## config.mk

```make
export PLATFORM = asap7
export DESIGN_NAME = simon_pkt_unpack
export DESIGN_NICKNAME = d
export VERILOG_FILES = /design/src/rtl/simon_pkt_unpack.sv
export SDC_FILE = /design/constraint.sdc
export NUM_CORES = 1
export LEC_CHECK = 0
export BUFFER_PORTS_ARGS = -buffer_cell BUFx2_ASAP7_75t_R
export CAP_MARGIN = 5
export CORE_MARGIN = 2
export CORE_UTILIZATION = 50
export CORNER = BC
export CTS_CLUSTER_SIZE = 12
export DETAILED_ROUTE_END_ITERATION = 6
export PLACE_DENSITY = 0.81
export SLEW_MARGIN = 20
export SYNTH_ARGS = -nofsm -noshare
export SYNTH_HDL_FRONTEND = slang
export SYNTH_SLANG_ARGS = --single-unit
export TNS_END_PERCENT = 30
```

## constraint.sdc

```tcl
# times in ps, capacitances in fF
create_clock -name clk -period 190 [get_ports clk]
set_input_delay 38 -clock clk [delete_from_list [all_inputs] [get_ports clk]]
set_output_delay 38 -clock clk [all_outputs]
set_load 1 [all_outputs]
```

## src/rtl/simon_pkt_unpack.sv

```systemverilog
// simon_pkt_unpack: validates SIMON host packets (handshake pkt_*) and routes them as a key (key_*) or one/two data blocks (data_*), with sticky error flags (err_*).
module simon_pkt_unpack #(
  parameter int N = 32,
  parameter int M = 4,
  parameter logic [3:0] MODE = 4'd3,
  localparam int PKT_W = (N/2+2)*8
) (
  input  logic             clk,
  input  logic             nR,
  input  logic [PKT_W-1:0] pkt_in,
  input  logic             pkt_valid,
  output logic             pkt_ready,
  output logic [M*N-1:0]   key_out,
  output logic             key_valid,
  input  logic             key_ready,
  output logic [2*N-1:0]   data_out,
  output logic             data_valid,
  input  logic             data_ready,
  output logic [7:0]       info_out,
  output logic [7:0]       count_exp,
  output logic             err_count,
  output logic             err_mode,
  output logic             err_dir,
  input  logic             err_clr
);
  typedef enum logic [1:0] {IDLE, CHECK, EMIT_A, EMIT_B} state_t;
  state_t state_q, state_d;
  logic [PKT_W-1:0] pkt_q, pkt_d;
  logic [M*N-1:0] key_out_q, key_out_d;
  logic [2*N-1:0] data_out_q, data_out_d;
  logic [7:0] info_out_q, info_out_d, count_exp_q, count_exp_d, cnt, info;
  logic key_valid_q, key_valid_d, data_valid_q, data_valid_d;
  logic err_count_q, err_count_d, err_mode_q, err_mode_d, err_dir_q, err_dir_d;
  logic bad_mode, bad_dir, two;
  assign cnt = pkt_q[4*N +: 8];
  assign info = pkt_q[4*N+8 +: 8];
  assign bad_mode = info[3:0] != MODE;
  assign bad_dir = info[4];
  assign two = !info[5] && info[7];
  assign pkt_ready = nR && state_q == IDLE;
  assign key_out = key_out_q;
  assign key_valid = key_valid_q;
  assign data_out = data_out_q;
  assign data_valid = data_valid_q;
  assign info_out = info_out_q;
  assign count_exp = count_exp_q;
  assign err_count = err_count_q;
  assign err_mode = err_mode_q;
  assign err_dir = err_dir_q;
  always_comb begin
    state_d = state_q;
    pkt_d = pkt_q;
    key_out_d = key_out_q;
    data_out_d = data_out_q;
    info_out_d = info_out_q;
    key_valid_d = key_valid_q;
    data_valid_d = data_valid_q;
    count_exp_d = count_exp_q;
    err_count_d = err_count_q && !err_clr;
    err_mode_d = err_mode_q && !err_clr;
    err_dir_d = err_dir_q && !err_clr;
    case (state_q)
      IDLE: if (pkt_valid && pkt_ready) begin
        pkt_d = pkt_in;
        state_d = CHECK;
      end
      CHECK: begin
        count_exp_d = cnt + 8'd1;
        err_count_d = err_count_d || cnt != count_exp_q;
        err_mode_d = err_mode_d || bad_mode;
        err_dir_d = err_dir_d || bad_dir;
        state_d = (bad_mode || bad_dir) ? IDLE : EMIT_A;
        if (!(bad_mode || bad_dir)) begin
          key_out_d = pkt_q[M*N-1:0];
          data_out_d = two ? pkt_q[2*N-1:0] : pkt_q[4*N-1:2*N];
          info_out_d = info;
        end
      end
      EMIT_A: if (!key_valid_q && !data_valid_q) begin
        key_valid_d = info[5];
        data_valid_d = !info[5];
      end else if (key_valid_q ? key_ready : data_ready) begin
        key_valid_d = 1'b0;
        data_valid_d = two;
        data_out_d = two ? pkt_q[4*N-1:2*N] : data_out_q;
        state_d = two ? EMIT_B : IDLE;
      end
      default: if (data_ready) begin
        data_valid_d = 1'b0;
        state_d = IDLE;
      end
    endcase
  end
  always_ff @(posedge clk) begin
    if (!nR) begin
      state_q <= IDLE;
      pkt_q <= '0;
      key_out_q <= '0;
      data_out_q <= '0;
      info_out_q <= '0;
      key_valid_q <= 1'b0;
      data_valid_q <= 1'b0;
      count_exp_q <= '0;
      err_count_q <= 1'b0;
      err_mode_q <= 1'b0;
      err_dir_q <= 1'b0;
    end else begin
      state_q <= state_d;
      pkt_q <= pkt_d;
      key_out_q <= key_out_d;
      data_out_q <= data_out_d;
      info_out_q <= info_out_d;
      key_valid_q <= key_valid_d;
      data_valid_q <= data_valid_d;
      count_exp_q <= count_exp_d;
      err_count_q <= err_count_d;
      err_mode_q <= err_mode_d;
      err_dir_q <= err_dir_d;
    end
  end
endmodule

```

* Word level (Yosys, flattened, before mapping)
Cells that the tools add are included.
** Cells by class
- Add/subtract/negate cells :: 1
- Eq/ne operators :: 10
- Muxes and demuxes :: 23
- Bitwise logic cells :: 2
- Reductions and logical operators :: 27
** Operators by type and width (number)
- two-way mux 64 bit :: 5
- one-hot mux 64 bit (2 select lines) :: 1
- two-way mux 2 bit :: 6
- two-way mux 1 bit :: 9
- adder 8 x 1 -> 8 bit (second input constant) :: 1
- inequality test 2 bit (second input constant) :: 4
- inequality test 8 bit :: 1
- logical AND 1 bit :: 7
- one-hot mux 2 bit (3 select lines) :: 1
- AND reduction 2 bit :: 3
- nonzero test 2 bit :: 3
- AND reduction 5 bit :: 1
- zero test 1 bit :: 4
- logical OR 1 bit :: 4
- inequality test 4 x 2 -> 1 bit (second input constant) :: 1
- AND reduction 4 bit :: 1
- nonzero test 4 bit :: 1
- inequality test 3 bit (second input constant) :: 1
- AND reduction 3 bit :: 1
- equality test 2 x 1 -> 1 bit (second input constant) :: 1
- equality test 2 bit (second input constant) :: 1
- zero test 2 bit :: 1
- inequality test 2 x 1 -> 1 bit (second input constant) :: 1
- inverter 1 bit :: 2
- other kinds (2) :: 2
** Storage, ports and cells
- Register bits after elaboration :: 359
- Bits of input ports :: 150
- Output and inout port bits :: 214
- Word-level logic and storage cells :: 74

* Depth between registers and ports, before layout
Gate-level depths: netlist of run 1.
- Depth after elaboration :: 6
- Mapped depth :: 8
- Gate-level depth less buffers :: 5

* Least setup slack after synthesis of run 1
Ideal clock, no wire load.
- Path kind :: reg-to-reg
- Start :: reg state_q[0]
- End :: reg data_out_q[10], in the netlist data_out[10]
- Library setup time :: 13.9 ps
- Arrival :: 175.2 ps
- Required time :: 176.1 ps
- Setup slack :: 0.9 ps
- Stages on the path, launching flop included :: 9
- Buffers on the path :: 3
- Clock period less this slack :: 189.1 ps
- Path through :: DFFHQNx1 BUFx6f INVx4 OR4x1 AO21x1 BUFx6f BUFx6f AO221x1 AOI21x1
** Between the ends
- Cells in the longest elaborated chain, start to end :: 3
** Ends and longest elaborated chain
- start, declared :: RTL line 27 : state_t state_q, state_d;
- start signal, assigned :: RTL line 108 : state_q <= state_d;
- equality test 2 x 1 -> 1 bit / equality test 2 bit (equally long branches) :: RTL line 62 : case (state_q)
- inequality test 2 bit (no line) / nonzero test 2 bit (equally long branches)
- AND reduction 5 bit (no line)
- end signal, assigned :: RTL line 111 : data_out_q <= data_out_d;
- end, declared :: RTL line 30 : logic [2*N-1:0] data_out_q, data_out_d;
Parallel ways exist; a longest one is shown, timed or not.
A chain may end at the register's enable or synchronous reset.

* Worst setup path after layout of run 1
- Start :: reg state_q[0]
- End :: reg pkt_q[19]
** Between the ends
- Cells in the longest elaborated chain, start to end :: 4
** Ends and longest elaborated chain
- zero test 2 bit * :: RTL line 40, 62
- logical AND 1 bit :: RTL line 40 : assign pkt_ready = nR && state_q == IDLE;
- logical AND 1 bit :: RTL line 63 : IDLE: if (pkt_valid && pkt_ready) begin
- AND reduction 2 bit (no line) *
- end signal, assigned :: RTL line 109 : pkt_q <= pkt_d;
- end, declared :: RTL line 28 : logic [PKT_W-1:0] pkt_q, pkt_d;
Mark *: on every way between the ends. The rest lies on a longest branch, timed or not.

==> summary.log, run 1 <==
qor: logic_synthesis.synth_comb_area_leader compound AO/OA/AOI/OAI gates
qor: logic_synthesis.synth_area_leader_cell DFFHQNx1
qor: logic_synthesis.register_area_share_after_synthesis 0.474
qor: sta.maxSlewViolCount 0
qor: power_and_ir_drop.power.share.clock 0.347
qor: power_and_ir_drop.cellInternalPower 0.00468 W
qor: route.routedWlPerCell 2.45 µm
qor: clocking.clk_latency 75 ps
qor: logic_synthesis.syn-instance-count 1755
qor: clocking.tritoncts.num_buffers 41
qor: global_route.grt_first_pass_wirelength 9950 µm
qor: critical_path.critical_path.max_fanout 7
qor: finish.synth_to_layout_area_growth 37.6%
qor: sta.skew 5.40 ps
qor: critical_path.cp.arrival 270 ps
qor: route.first_iter_violations 614
qor: placement.globalplace.congestion 0.586
qor: route.wl_m3 3370 µm
qor: finish.fillerInstances 1693
qor: floorplanning.design.core.area 436 µm²
qor: logic_synthesis.synth_most_common_cell INVx1
qor: outcome.violations negative setup slack
qor: power_and_ir_drop.power.share.combinational 0.152
qor: floorplanning.die_area 626 µm²
qor: logic_synthesis.async_s_r_ff_share_synth 0
qor: logic_synthesis.synth_commonest_cells INVx1, DFFHQNx1, AND3x1, AO21x1, OA211x2
qor: sta.timing.final.setup_violations 282
qor: logic_synthesis.synthesized_area_fraction_occupied_by_ao_oa_aoi_and_oai_cells 0.218
qor: global_route.grtUsageTotal 0.123
qor: critical_path.cp_num_cells 10
qor: critical_path.most_used_cell_along_the_critical_path BUFx6f
qor: critical_path.worst-endpoint-required 255 ps
qor: finish.diodes 0
qor: sta.timing.final.hold_violations 0
qor: critical_path.buffers_plus_inverters_on_the_worst_setup_path 6
qor: global_route.grt.overflow.total 0
qor: worst_hold_path.min-delay-path-class input port to register
qor: power_and_ir_drop.sequentialPowerShare 0.500
qor: critical_path.critPathLaunchType register
qor: clocking.clkTransAtPathRegs 13 ps
qor: route.route.detailed.drc 0
qor: global_route.grt_pass1_vias 18300
qor: critical_path.timing.critical_path.slowest_stage_cell DFFHQNx1
qor: logic_synthesis.synth.top_cell.area_share 0.474
qor: clocking.root_buffer BUFx4
qor: logic_synthesis.synth-main-ff-cell DFFHQNx1
qor: route.wl_m4 925 µm
qor: logic_synthesis.postSynthNetCount 1905
qor: clocking.tritoncts built
qor: flow_run.reported_max_cap_violation_count 0
qor: power_and_ir_drop.power.total 0.00619 W
qor: logic_synthesis.synth_area 221 µm²
qor: logic_synthesis.synth_area_per_cell 0.126 µm²
qor: finish.fraction_of_layout_instances_using_a_drive_strength_above_1 0.460
qor: placement.hpwl_after_detailed_placement 4280 µm
qor: critical_path.slowest_delay 38 ps
qor: global_route.global_route.usage.m4 0.0464
qor: floorplanning.ports_placed_on_the_boundary 364
qor: power_and_ir_drop.p_leak 216 nW
qor: power_and_ir_drop.power.density 20300 mW/mm²
qor: floorplanning.die_h 25.0 µm
qor: logic_synthesis.synthAdderAreaFrac 0
qor: sta.post_layout_min_period 206 ps
qor: sta.worstMarginPinSlew 85.3 ps
qor: critical_path.worst-setup-path-type register to register
qor: route.vias_per_cell 7.11
qor: power_and_ir_drop.vdd_drop_max 9.67 mV
qor: sta.layout_worst_path_cycle_share 1.08
qor: critical_path.worstSetupEndpointType register
qor: route.wl 6820 µm
qor: floorplanning.die_w 25.0 µm
qor: sta.setup_slack -15.8 ps
qor: finish.finalNetCount 2760
qor: logic_synthesis.yosysWarningCount 1
qor: clocking.clockBufferDepth 3
qor: logic_synthesis.ys_types 30
qor: critical_path.crit_path_cell_trace BUFx3, AND3x4, BUFx3, BUFx6f, NAND2x2, BUFx6f, BUFx6f, BUFx12f, AND3x1, AO21x1
qor: route.overall_via_count_from_detail_route 19800
qor: finish.utilization 0.698
qor: floorplanning.rows 77
qor: global_route.grt-busiest-layer M3
qor: logic_synthesis.synth_simple_gate_area_share 0.180
qor: route.detailedRoute.firstPassIterationCount 6
qor: logic_synthesis.yosys.area_share.xor_xnor 0.00435
qor: placement.post-place-ws -5.22 ps
qor: logic_synthesis.yosys_register_bits 359
qor: logic_synthesis.yosys-top-cells-area DFFHQNx1, OA211x2, INVx1
qor: global_route.global_route.usage.m3 0.259
qor: sta.timing.fmax 4860 MHz
qor: finish.multiInputGateArea 90.1 µm²
qor: floorplanning.initial_utilization 0.508
qor: power_and_ir_drop.p_switching 0.00151 W
qor: route.detail_route.wirelength.m2 2210 µm
qor: outcome.run_status complete, but fails checks
qor: critical_path.worst_path_dominant_cell_family buffers and inverters
qor: sta.timing.slew.headroom 0.733
qor: power_and_ir_drop.swShare 0.244
qor: global_route.largest_net_degree_at_the_start_of_global_routing 57
qor: placement.numPortBuffers 363
qor: route.ant_nets 0
qor: clocking.htree_num_levels 2
qor: sta.rsz0062_at_grt yes
qor: critical_path.worstRegToRegCells 10
qor: worst_hold_path.cells_on_worst_hold_path 4
qor: finish.seqCellArea 105 µm²
qor: sta.fin_setup_tns -2136 ps
qor: global_route.global_route.usage.m2 0.257
qor: clocking.cts_sinks 359
-- power by group through the flow --
stage / registers, W / logic, W / clock network (W)
after detailed placement: 0.00318 / 0.000657 / 0
after floorplan: 0.00317 / 0.000478 / 0
final: 0.00310 / 0.000942 / 0.00215
after CTS: 0.00309 / 0.000877 / 0.00214
after global placement: 0.00318 / 0.000650 / 0
after global routing: 0.00310 / 0.000975 / 0.00224
-- registers in the layout, summed over array words and instances (netlist names) --
register / count
err_mode: 1
data_out: 64
err_count: 1
err_dir: 1
key_out: 128
state_q: 2
data_valid: 1
count_exp: 8
pkt_q: 144
info_out: 8
key_valid: 1
-- final timing paths --
check                     end   startpoint  slack [ps]
setup / recovery    pkt_q[19]   state_q[0]         -16
hold / removal     state_q[0]   data_ready           5
setup reg to reg    pkt_q[19]   state_q[0]         -16
hold reg to reg   info_out[2]  info_out[2]          42
-- metrics by stage --
stage / instance area, µm² / instances / hold WS (ps)
after floorplan: 221 / 1755 / 41.6
after global placement: 254 / 2240 / 40.4
after detailed placement: 254 / 2240 / 40.6
after CTS: 298 / 2761 / 0.495
after global routing: 304 / 2786 / 0.240
final: 304 / 2786 / 4.78
-- routing by layer --
layer | vias up | part of all wire
M5 | 2 | 0.046
M6 | 0 | 0
M3 | 1670 | 0.49
M7 | - | 0
M2 | 10400 | 0.32
M4 | 271 | 0.14
M1 | 7452 | -
-- area by class of cell --
cell class,count,share of cell area
timing repair buffer,954,0.263
clock buffer,64,0.0296
multi-input combinational,892,0.296
inverter,362,0.0524
tap,154,0.0148
sequential,359,0.344
clock inverter,1,0.000240
-- layout by cell type (no fill, tap or decap), types with 50 or more instances in the layout --
| cell type | Yosys | layout |
|---|---|---|
| DFFHQNx1 | 359 | 359 |
| NAND2x1 | 136 | 132 |
| OR3x1 | 74 | 73 |
| BUFx2 | 105 | 797 |
| INVx1 | 360 | 357 |
| NOR2x1 | 56 | 50 |
| BUFx3 | 29 | 75 |
| AOI21x1 | 65 | 65 |
| OA211x2 | 138 | 138 |
| AO21x1 | 150 | 149 |
| BUFx6f | 7 | 61 |
| AO221x1 | 64 | 64 |
| AND3x1 | 157 | 155 |
-- logic make-up after synthesis --
kind of cell              after synthesis
xor gates and xnor gates                6
AOI/OAI and AO/OA                     435
and+or+nand+nor                       450
DFF                                   359
buffers and inverters                 505
-- worst reg2reg max path, stage by stage, from the launching register on --
cell and delay (ps):
DFFHQNx1 38, BUFx3 17, AND3x4 19, BUFx3 14
BUFx6f 13, NAND2x2 12, BUFx6f 18, BUFx6f 15
BUFx12f 12, AND3x1 21, AO21x1 15
-- what timing repair did --
item	CTS	global route
setup buffers	12	15
cloned	10	10
setup endpoints to repair	93	250
pin swaps	56	37
endpoints found under the hold margin	148	0
hold buffers	435	0
gates resized for setup	41	73
Note: power is estimated with default switching activity, not from simulation.
==> inputs of run 2 (changes only) <==
--- a/config.mk
+++ b/config.mk
@@ -10,6 +10,7 @@
 export CORE_MARGIN = 2
 export CORE_UTILIZATION = 50
 export CORNER = BC
+export CTS_BUF_LIST = BUFx8_ASAP7_75t_R BUFx16f_ASAP7_75t_R
 export CTS_CLUSTER_SIZE = 12
 export DETAILED_ROUTE_END_ITERATION = 6
 export PLACE_DENSITY = 0.81
==> summary.log, run 2 (synthesis results as in run 1) <==
qor: placement.globalplace.congestion 0.586 [unchanged]
qor: sta.rsz0062_at_grt yes
qor: global_route.grtUsageTotal 0.112 [-0.0118]
qor: global_route.grt_pass1_vias 16900 [-7.4%]
qor: critical_path.critical_path.max_fanout 14 [+7]
qor: floorplanning.design.core.area 436 µm² [unchanged]
qor: power_and_ir_drop.p_leak 200 nW [-7.2%]
qor: floorplanning.die_area 626 µm² [unchanged]
qor: placement.numPortBuffers 363 [unchanged]
qor: sta.timing.final.hold_violations 0 [unchanged]
qor: finish.largest-register pkt_q
qor: sta.worstMarginPinSlew 102 ps [+16.6 ps]
qor: finish.synth_to_layout_area_growth 30.3%
qor: route.detailedRoute.firstPassIterationCount 6 [unchanged]
qor: finish.finalNetCount 2585 [-6.3%]
qor: clocking.clockBufferDepth 3 [unchanged]
qor: route.routedWlPerCell 2.34 µm [-4.4%]
qor: clocking.htree_num_levels 2 [unchanged]
qor: clocking.tritoncts built
qor: sta.timing.slew.headroom 0.681 [-0.0519]
qor: clocking.cts_sinks 359 [unchanged]
qor: critical_path.cp.arrival 254 ps [-17 ps]
qor: outcome.run_status complete, but fails checks
qor: route.vias_per_cell 7.09 [-0.28%]
qor: critical_path.worst-endpoint-required 241 ps [-14 ps]
qor: finish.largest_reg_flops 144 [unchanged]
qor: route.route.detailed.drc 0 [unchanged]
qor: worst_hold_path.min_to pkt_q[143]
qor: outcome.violations negative setup slack
qor: critical_path.rrSetupSlack -13 ps [+3 ps]
qor: critical_path.worstRegToRegCells 8 [-2]
qor: critical_path.regToRegEndpoint data_out[23]
qor: global_route.grt_first_pass_wirelength 9080 µm [-8.8%]
qor: sta.setup_slack -13.0 ps [+2.82 ps]
qor: sta.layout_worst_path_cycle_share 1.07 [-0.0149]
qor: sta.post_layout_min_period 203 ps [-2.82 ps]
qor: critical_path.worstSetupEndpointType register
qor: floorplanning.rows 77 [unchanged]
qor: clocking.tritoncts.num_buffers 41 [unchanged]
qor: floorplanning.initial_utilization 0.508 [unchanged]
qor: floorplanning.die_h 25.0 µm [unchanged]
qor: sta.fin_worst_hold_slack 3.04 ps [-1.74 ps]
qor: route.wl 6110 µm [-10%]
qor: worst_hold_path.hold_start pkt_in[143]
qor: critical_path.r2r_start state_q[0]
qor: flow_run.reported_max_cap_violation_count 0 [unchanged]
qor: critical_path.worst-setup-path-type register to register
qor: sta.fin_setup_tns -810 ps [+1326 ps]
qor: sta.skew 3.69 ps [-1.71 ps]
qor: sta.timing.fmax 4930 MHz [+1.4%]
qor: global_route.largest_net_degree_at_the_start_of_global_routing 57 [unchanged]
qor: worst_hold_path.cells_on_worst_hold_path 3 [-1]
qor: power_and_ir_drop.vdd_drop_max 10.4 mV [+8.0%]
qor: clocking.clk_latency 64 ps [-11 ps]
qor: finish.most_common_cell_after_layout_fill_and_taps_aside BUFx2
qor: critical_path.critPathLaunchType register
qor: floorplanning.ports_placed_on_the_boundary 364 [unchanged]
qor: floorplanning.die_w 25.0 µm [unchanged]
qor: route.ant_nets 0 [unchanged]
qor: finish.fraction_of_layout_instances_using_a_drive_strength_above_1 0.412 [-0.0474]
qor: route.overall_via_count_from_detail_route 18500 [-6.5%]
qor: global_route.grt.overflow.total 0 [unchanged]
qor: sta.timing.final.setup_violations 116 [-59%]
qor: finish.mostFrequentLayoutCells BUFx2, INVx1, DFFHQNx1
qor: critical_path.critPathLaunch state_q[0]
qor: worst_hold_path.min-delay-path-class input port to register
qor: finish.diodes 0 [unchanged]
qor: placement.hpwl_after_detailed_placement 4280 µm [unchanged]
qor: clocking.clkTransAtPathRegs 13 ps [about the same]
qor: power_and_ir_drop.power.density 21200 mW/mm² [+4.3%]
qor: route.first_iter_violations 550 [-10%]
qor: clocking.root_buffer BUFx8
qor: sta.maxSlewViolCount 0 [unchanged]
[run 2: cell types whose count changed in the layout (fill, tap and decap cells not counted), sizes merged]
cell / previous run / this run
OR3: 75 / 74
INV: 363 / 377
BUF: 1018 / 830
[run 2: cell type report]
cell class                      instances  area, µm²
Tap cell                              154       4.49
Inverter                              362       15.9
Fill cell                            1852        147
Sequential cell                       359        105
Clock inverter                         15      0.685
Multi-Input combinational cell        891       89.5
Clock buffer                           50       8.75
Timing Repair Buffer                  780       64.1
[run 2: worst max-delay path: stages, from the launching register on]
cell,delay (ps)
DFFHQNx1,40
BUFx3,17
INVx4,6
OR4x1,29
AO21x2,26
BUFx6f,18
BUFx6f,16
AO221x1,24
AOI21x1,9
[run 2: what timing repair did]
action                                  in CTS  in global routing
hold buffers                               289                  0
hold endpoints to repair                   147                  0
resized for setup                           11                 26
endpoints found under the setup margin      74                154
pin swaps                                    4                 30
setup buffers                                3                  9
gates cloned                                 0                  5
[run 2: power breakdown]
part,switching [W],internal (W)
Sequential,0.0000736,0.00302
Clock,0.000998,0.00120
Combinational,0.000393,0.000422
[run 2: routing by layer]
layer | part of all wire | wire length (µm) | GRT usage
M2 | 0.35 | 2110 | 0.241
M4 | 0.13 | 812 | 0.0442
M6 | 0 | 0 | 0
M5 | 0.047 | 286 | 0.0326
M7 | 0 | 0 | 0
M3 | 0.47 | 2900 | 0.227
[run 2: worst max-delay path by stage]
| stage | slack (ps) | to | cells after the start |
|---|---|---|---|
| 2_1_floorplan | 0.9 | data_out[10] | 8 |
| 5_1_grt | -18 | data_out[59] | 8 |
| 4_1_cts | -8 | data_out[6] | 7 |
| 3_3_place_gp | -4 | data_out[2] | 6 |
| 6_report | -13 | data_out[23] | 8 |
| 3_5_place_dp | -5 | data_out[2] | 6 |
[run 2: metrics by stage]
step	total power, W	instances	worst slack (ps)	util	cell area [µm²]
finish	0.00611	2611	-13.0	0.662	288
global route	0.00624	2611	-18.1	0.662	288
CTS	0.00609	2597	-7.61	0.654	285
detailed placement	0.00384	2240	-5.22	0.583	254
global placement	0.00383	2240	-3.73	0.583	254
floorplan	0.00365	1755	0.948	-	221
==> inputs of run 3 (changes only) <==
--- a/config.mk
+++ b/config.mk
@@ -5,14 +5,14 @@
 export SDC_FILE = /design/constraint.sdc
 export NUM_CORES = 1
 export LEC_CHECK = 0
-export BUFFER_PORTS_ARGS = -buffer_cell BUFx2_ASAP7_75t_R
 export CAP_MARGIN = 5
 export CORE_MARGIN = 2
-export CORE_UTILIZATION = 50
+export CORE_UTILIZATION = 57
 export CORNER = BC
 export CTS_BUF_LIST = BUFx8_ASAP7_75t_R BUFx16f_ASAP7_75t_R
 export CTS_CLUSTER_SIZE = 12
 export DETAILED_ROUTE_END_ITERATION = 6
+export DONT_BUFFER_PORTS = 1
 export PLACE_DENSITY = 0.81
 export SLEW_MARGIN = 20
 export SYNTH_ARGS = -nofsm -noshare
==> summary.log, run 3 (synthesis results as in run 1) <==
qor: clocking.tritoncts built
qor: power_and_ir_drop.power.share.clock 0.352 [-0.008]
qor: sta.fin_setup_tns -1084 ps [-274 ps]
qor: global_route.grtUsageTotal 0.128 [+0.0158]
qor: sta.rsz0062_at_grt yes
qor: power_and_ir_drop.power.density 22200 mW/mm² [+4.8%]
qor: placement.post-place-ws -21.4 ps [-16.1 ps]
qor: sta.post_layout_min_period 208 ps [+5.40 ps]
qor: critical_path.buffers_plus_inverters_on_the_worst_setup_path 4 [unchanged]
qor: finish.mostFrequentLayoutCells BUFx2, INVx1, DFFHQNx1
qor: critical_path.worst-setup-path-type register to register
qor: finish.multiInputGateArea 89.4 µm² [about the same]
qor: clocking.htree_num_levels 2 [unchanged]
qor: power_and_ir_drop.swShare 0.246 [+0.00672]
qor: sta.setup_slack -18.4 ps [-5.40 ps]
qor: power_and_ir_drop.vdd_drop_max 7.61 mV [-27%]
qor: route.detailedRoute.firstPassIterationCount 6 [unchanged]
qor: flow_run.reported_max_cap_violation_count 0 [unchanged]
qor: route.routedWlPerCell 2.75 µm [+17%]
qor: clocking.cts_sinks 359 [unchanged]
qor: power_and_ir_drop.power.share.combinational 0.139 [+0.006]
qor: global_route.grt_first_pass_wirelength 9230 µm [+1.7%]
qor: floorplanning.ports_placed_on_the_boundary 364 [unchanged]
qor: power_and_ir_drop.p_switching 0.00150 W [+2.3%]
qor: route.detail_route.wirelength.m2 1980 µm [-6.3%]
qor: power_and_ir_drop.power.total 0.00608 W [-0.50%]
qor: power_and_ir_drop.cellInternalPower 0.00458 W [-1.4%]
qor: finish.synth_to_layout_area_growth 23.8%
qor: outcome.violations negative setup slack
qor: route.ant_nets 0 [unchanged]
qor: outcome.run_status complete, but fails checks
qor: global_route.largest_net_degree_at_the_start_of_global_routing 298 [+420%]
qor: critical_path.cp.arrival 259 ps [+5 ps]
qor: route.first_iter_violations 666 [+21%]
qor: route.overall_via_count_from_detail_route 18300 [-1.0%]
qor: critical_path.crit_path_cell_trace INVx1, AND4x2, BUFx6f, NAND3x2, BUFx6f, BUFx12f, AO221x1, AOI21x1
qor: critical_path.worst_path_dominant_cell_family buffers and inverters
qor: floorplanning.design.core.area 381 µm² [-13%]
qor: clocking.clkTransAtPathRegs 12 ps [about the same]
qor: floorplanning.die_h 23.7 µm [-5.3%]
qor: finish.diodes 0 [unchanged]
qor: route.route.detailed.drc 0 [unchanged]
qor: clocking.clk_latency 65 ps [about the same]
qor: finish.fillerInstances 1371 [-26%]
qor: finish.seqCellArea 105 µm² [unchanged]
qor: floorplanning.die_w 23.7 µm [-5.3%]
qor: power_and_ir_drop.sequentialPowerShare 0.509 [+0.002]
qor: sta.timing.slew.headroom 0.0637 [-0.618]
qor: placement.hpwl_after_detailed_placement 3900 µm [-9.0%]
qor: sta.timing.final.setup_violations 169 [+46%]
qor: finish.most_common_cell_after_layout_fill_and_taps_aside BUFx2
qor: sta.timing.fmax 4800 MHz [-2.6%]
qor: finish.finalNonFillerCells 2389 [-8.5%]
qor: sta.maxSlewViolCount 0 [unchanged]
qor: finish.finalNetCount 2372 [-8.2%]
qor: global_route.grt.overflow.total 0 [unchanged]
qor: placement.globalplace.congestion 0.569 [-2.9%]
qor: critical_path.most_used_cell_along_the_critical_path BUFx6f
qor: placement.numPortBuffers 0 [-100%]
qor: route.wl_m4 1100 µm [+35%]
qor: critical_path.worst-endpoint-required 241 ps [about the same]
qor: sta.worstMarginPinSlew 300 ps [+198 ps]
qor: finish.largest_reg_flops 144 [unchanged]
qor: critical_path.critPathLaunchType register
qor: sta.skew 5.10 ps [+1.41 ps]
qor: sta.layout_worst_path_cycle_share 1.10 [+0.0284]
qor: critical_path.critical_path.max_fanout 23 [+9]
qor: sta.timing.final.hold_violations 0 [unchanged]
qor: placement.numPlacedInstances 1850 [-17%]
qor: route.wl 6570 µm [+7.5%]
qor: critical_path.slowest_delay 38 ps [-3 ps]
qor: clocking.clockBufferDepth 3 [unchanged]
qor: global_route.grt_pass1_vias 16200 [-4.2%]
qor: route.wl_m3 3130 µm [+7.8%]
qor: critical_path.timing.critical_path.slowest_stage_cell DFFHQNx1
qor: critical_path.worstSetupEndpointType register
qor: power_and_ir_drop.p_leak 188 nW [-6.1%]
qor: floorplanning.rows 72 [-6.5%]
qor: finish.fraction_of_layout_instances_using_a_drive_strength_above_1 0.355 [-0.0577]
qor: floorplanning.die_area 561 µm² [-10%]
qor: clocking.tritoncts.num_buffers 41 [unchanged]
qor: finish.largest-register pkt_q
qor: worst_hold_path.min-delay-path-class input port to register
qor: clocking.root_buffer BUFx8
qor: route.vias_per_cell 7.67 [+8.2%]
qor: floorplanning.initial_utilization 0.580 [+0.0726]
[run 3: cell types whose count changed in the layout (fill, tap and decap cells not counted), sizes merged]
cell  change
INV       +5
BUF     -218
AND3      +1
[run 3: metrics by stage]
step	hold WS, ps	utilization	area [µm²]
after floorplan	41.6	-	221
after global placement	41.7	0.592	226
after detailed placement	41.8	0.592	226
after CTS	-14.0	0.699	266
after global routing	6.09	0.718	274
final	10.2	0.718	274
[run 3: per-layer routing]
layer | up-vias | GRT usage | part of all wire
M7 | - | 0 | 0
M6 | 0 | 0 | 0.00030
M3 | 1907 | 0.256 | 0.48
M1 | 6677 | - | -
M4 | 300 | 0.0643 | 0.17
M5 | 4 | 0.0397 | 0.055
M2 | 9432 | 0.264 | 0.30
[run 3: worst min-delay path, stage by stage]
cell and delay, ps:
BUFx2 10, BUFx2 12, BUFx2 12, AO21x1 14
[run 3: what timing repair did]
item	in CTS	in global routing
hold endpoints to repair	149	47
setup buffers	9	7
pin swaps	35	21
setup endpoints to repair	67	326
resized for setup	39	22
gates cloned	9	6
hold buffers	389	60
[run 3: layout make-up]
class                           instances  area share
Sequential cell                       359       0.383
Multi-Input combinational cell        892       0.327
Timing Repair Buffer                  566       0.184
Inverter                              362      0.0581
Clock buffer                           46      0.0294
Tap cell                              144      0.0153
Clock inverter                         20     0.00373
[run 3: power by group through the flow]
stage | Clock (W) | Combinational (W) | Sequential, W
global placement | 0 | 0.000532 | 0.00318
CTS | 0.00212 | 0.000734 | 0.00309
global route | 0.00222 | 0.000871 | 0.00310
finish | 0.00214 | 0.000843 | 0.00310
floorplan | 0 | 0.000478 | 0.00317
detailed placement | 0 | 0.000538 | 0.00318
[run 3: path summary, 6_finish.rpt]
kind	startpoint	end	slack, ps	cells past startpoint
setup / recovery	pkt_q[137]	data_out[31]	-18	8
hold / removal	pkt_in[114]	pkt_q[114]	10	4
setup reg to reg	pkt_q[137]	data_out[31]	-18	8
hold reg to reg	data_out[63]	data_out[63]	45	2
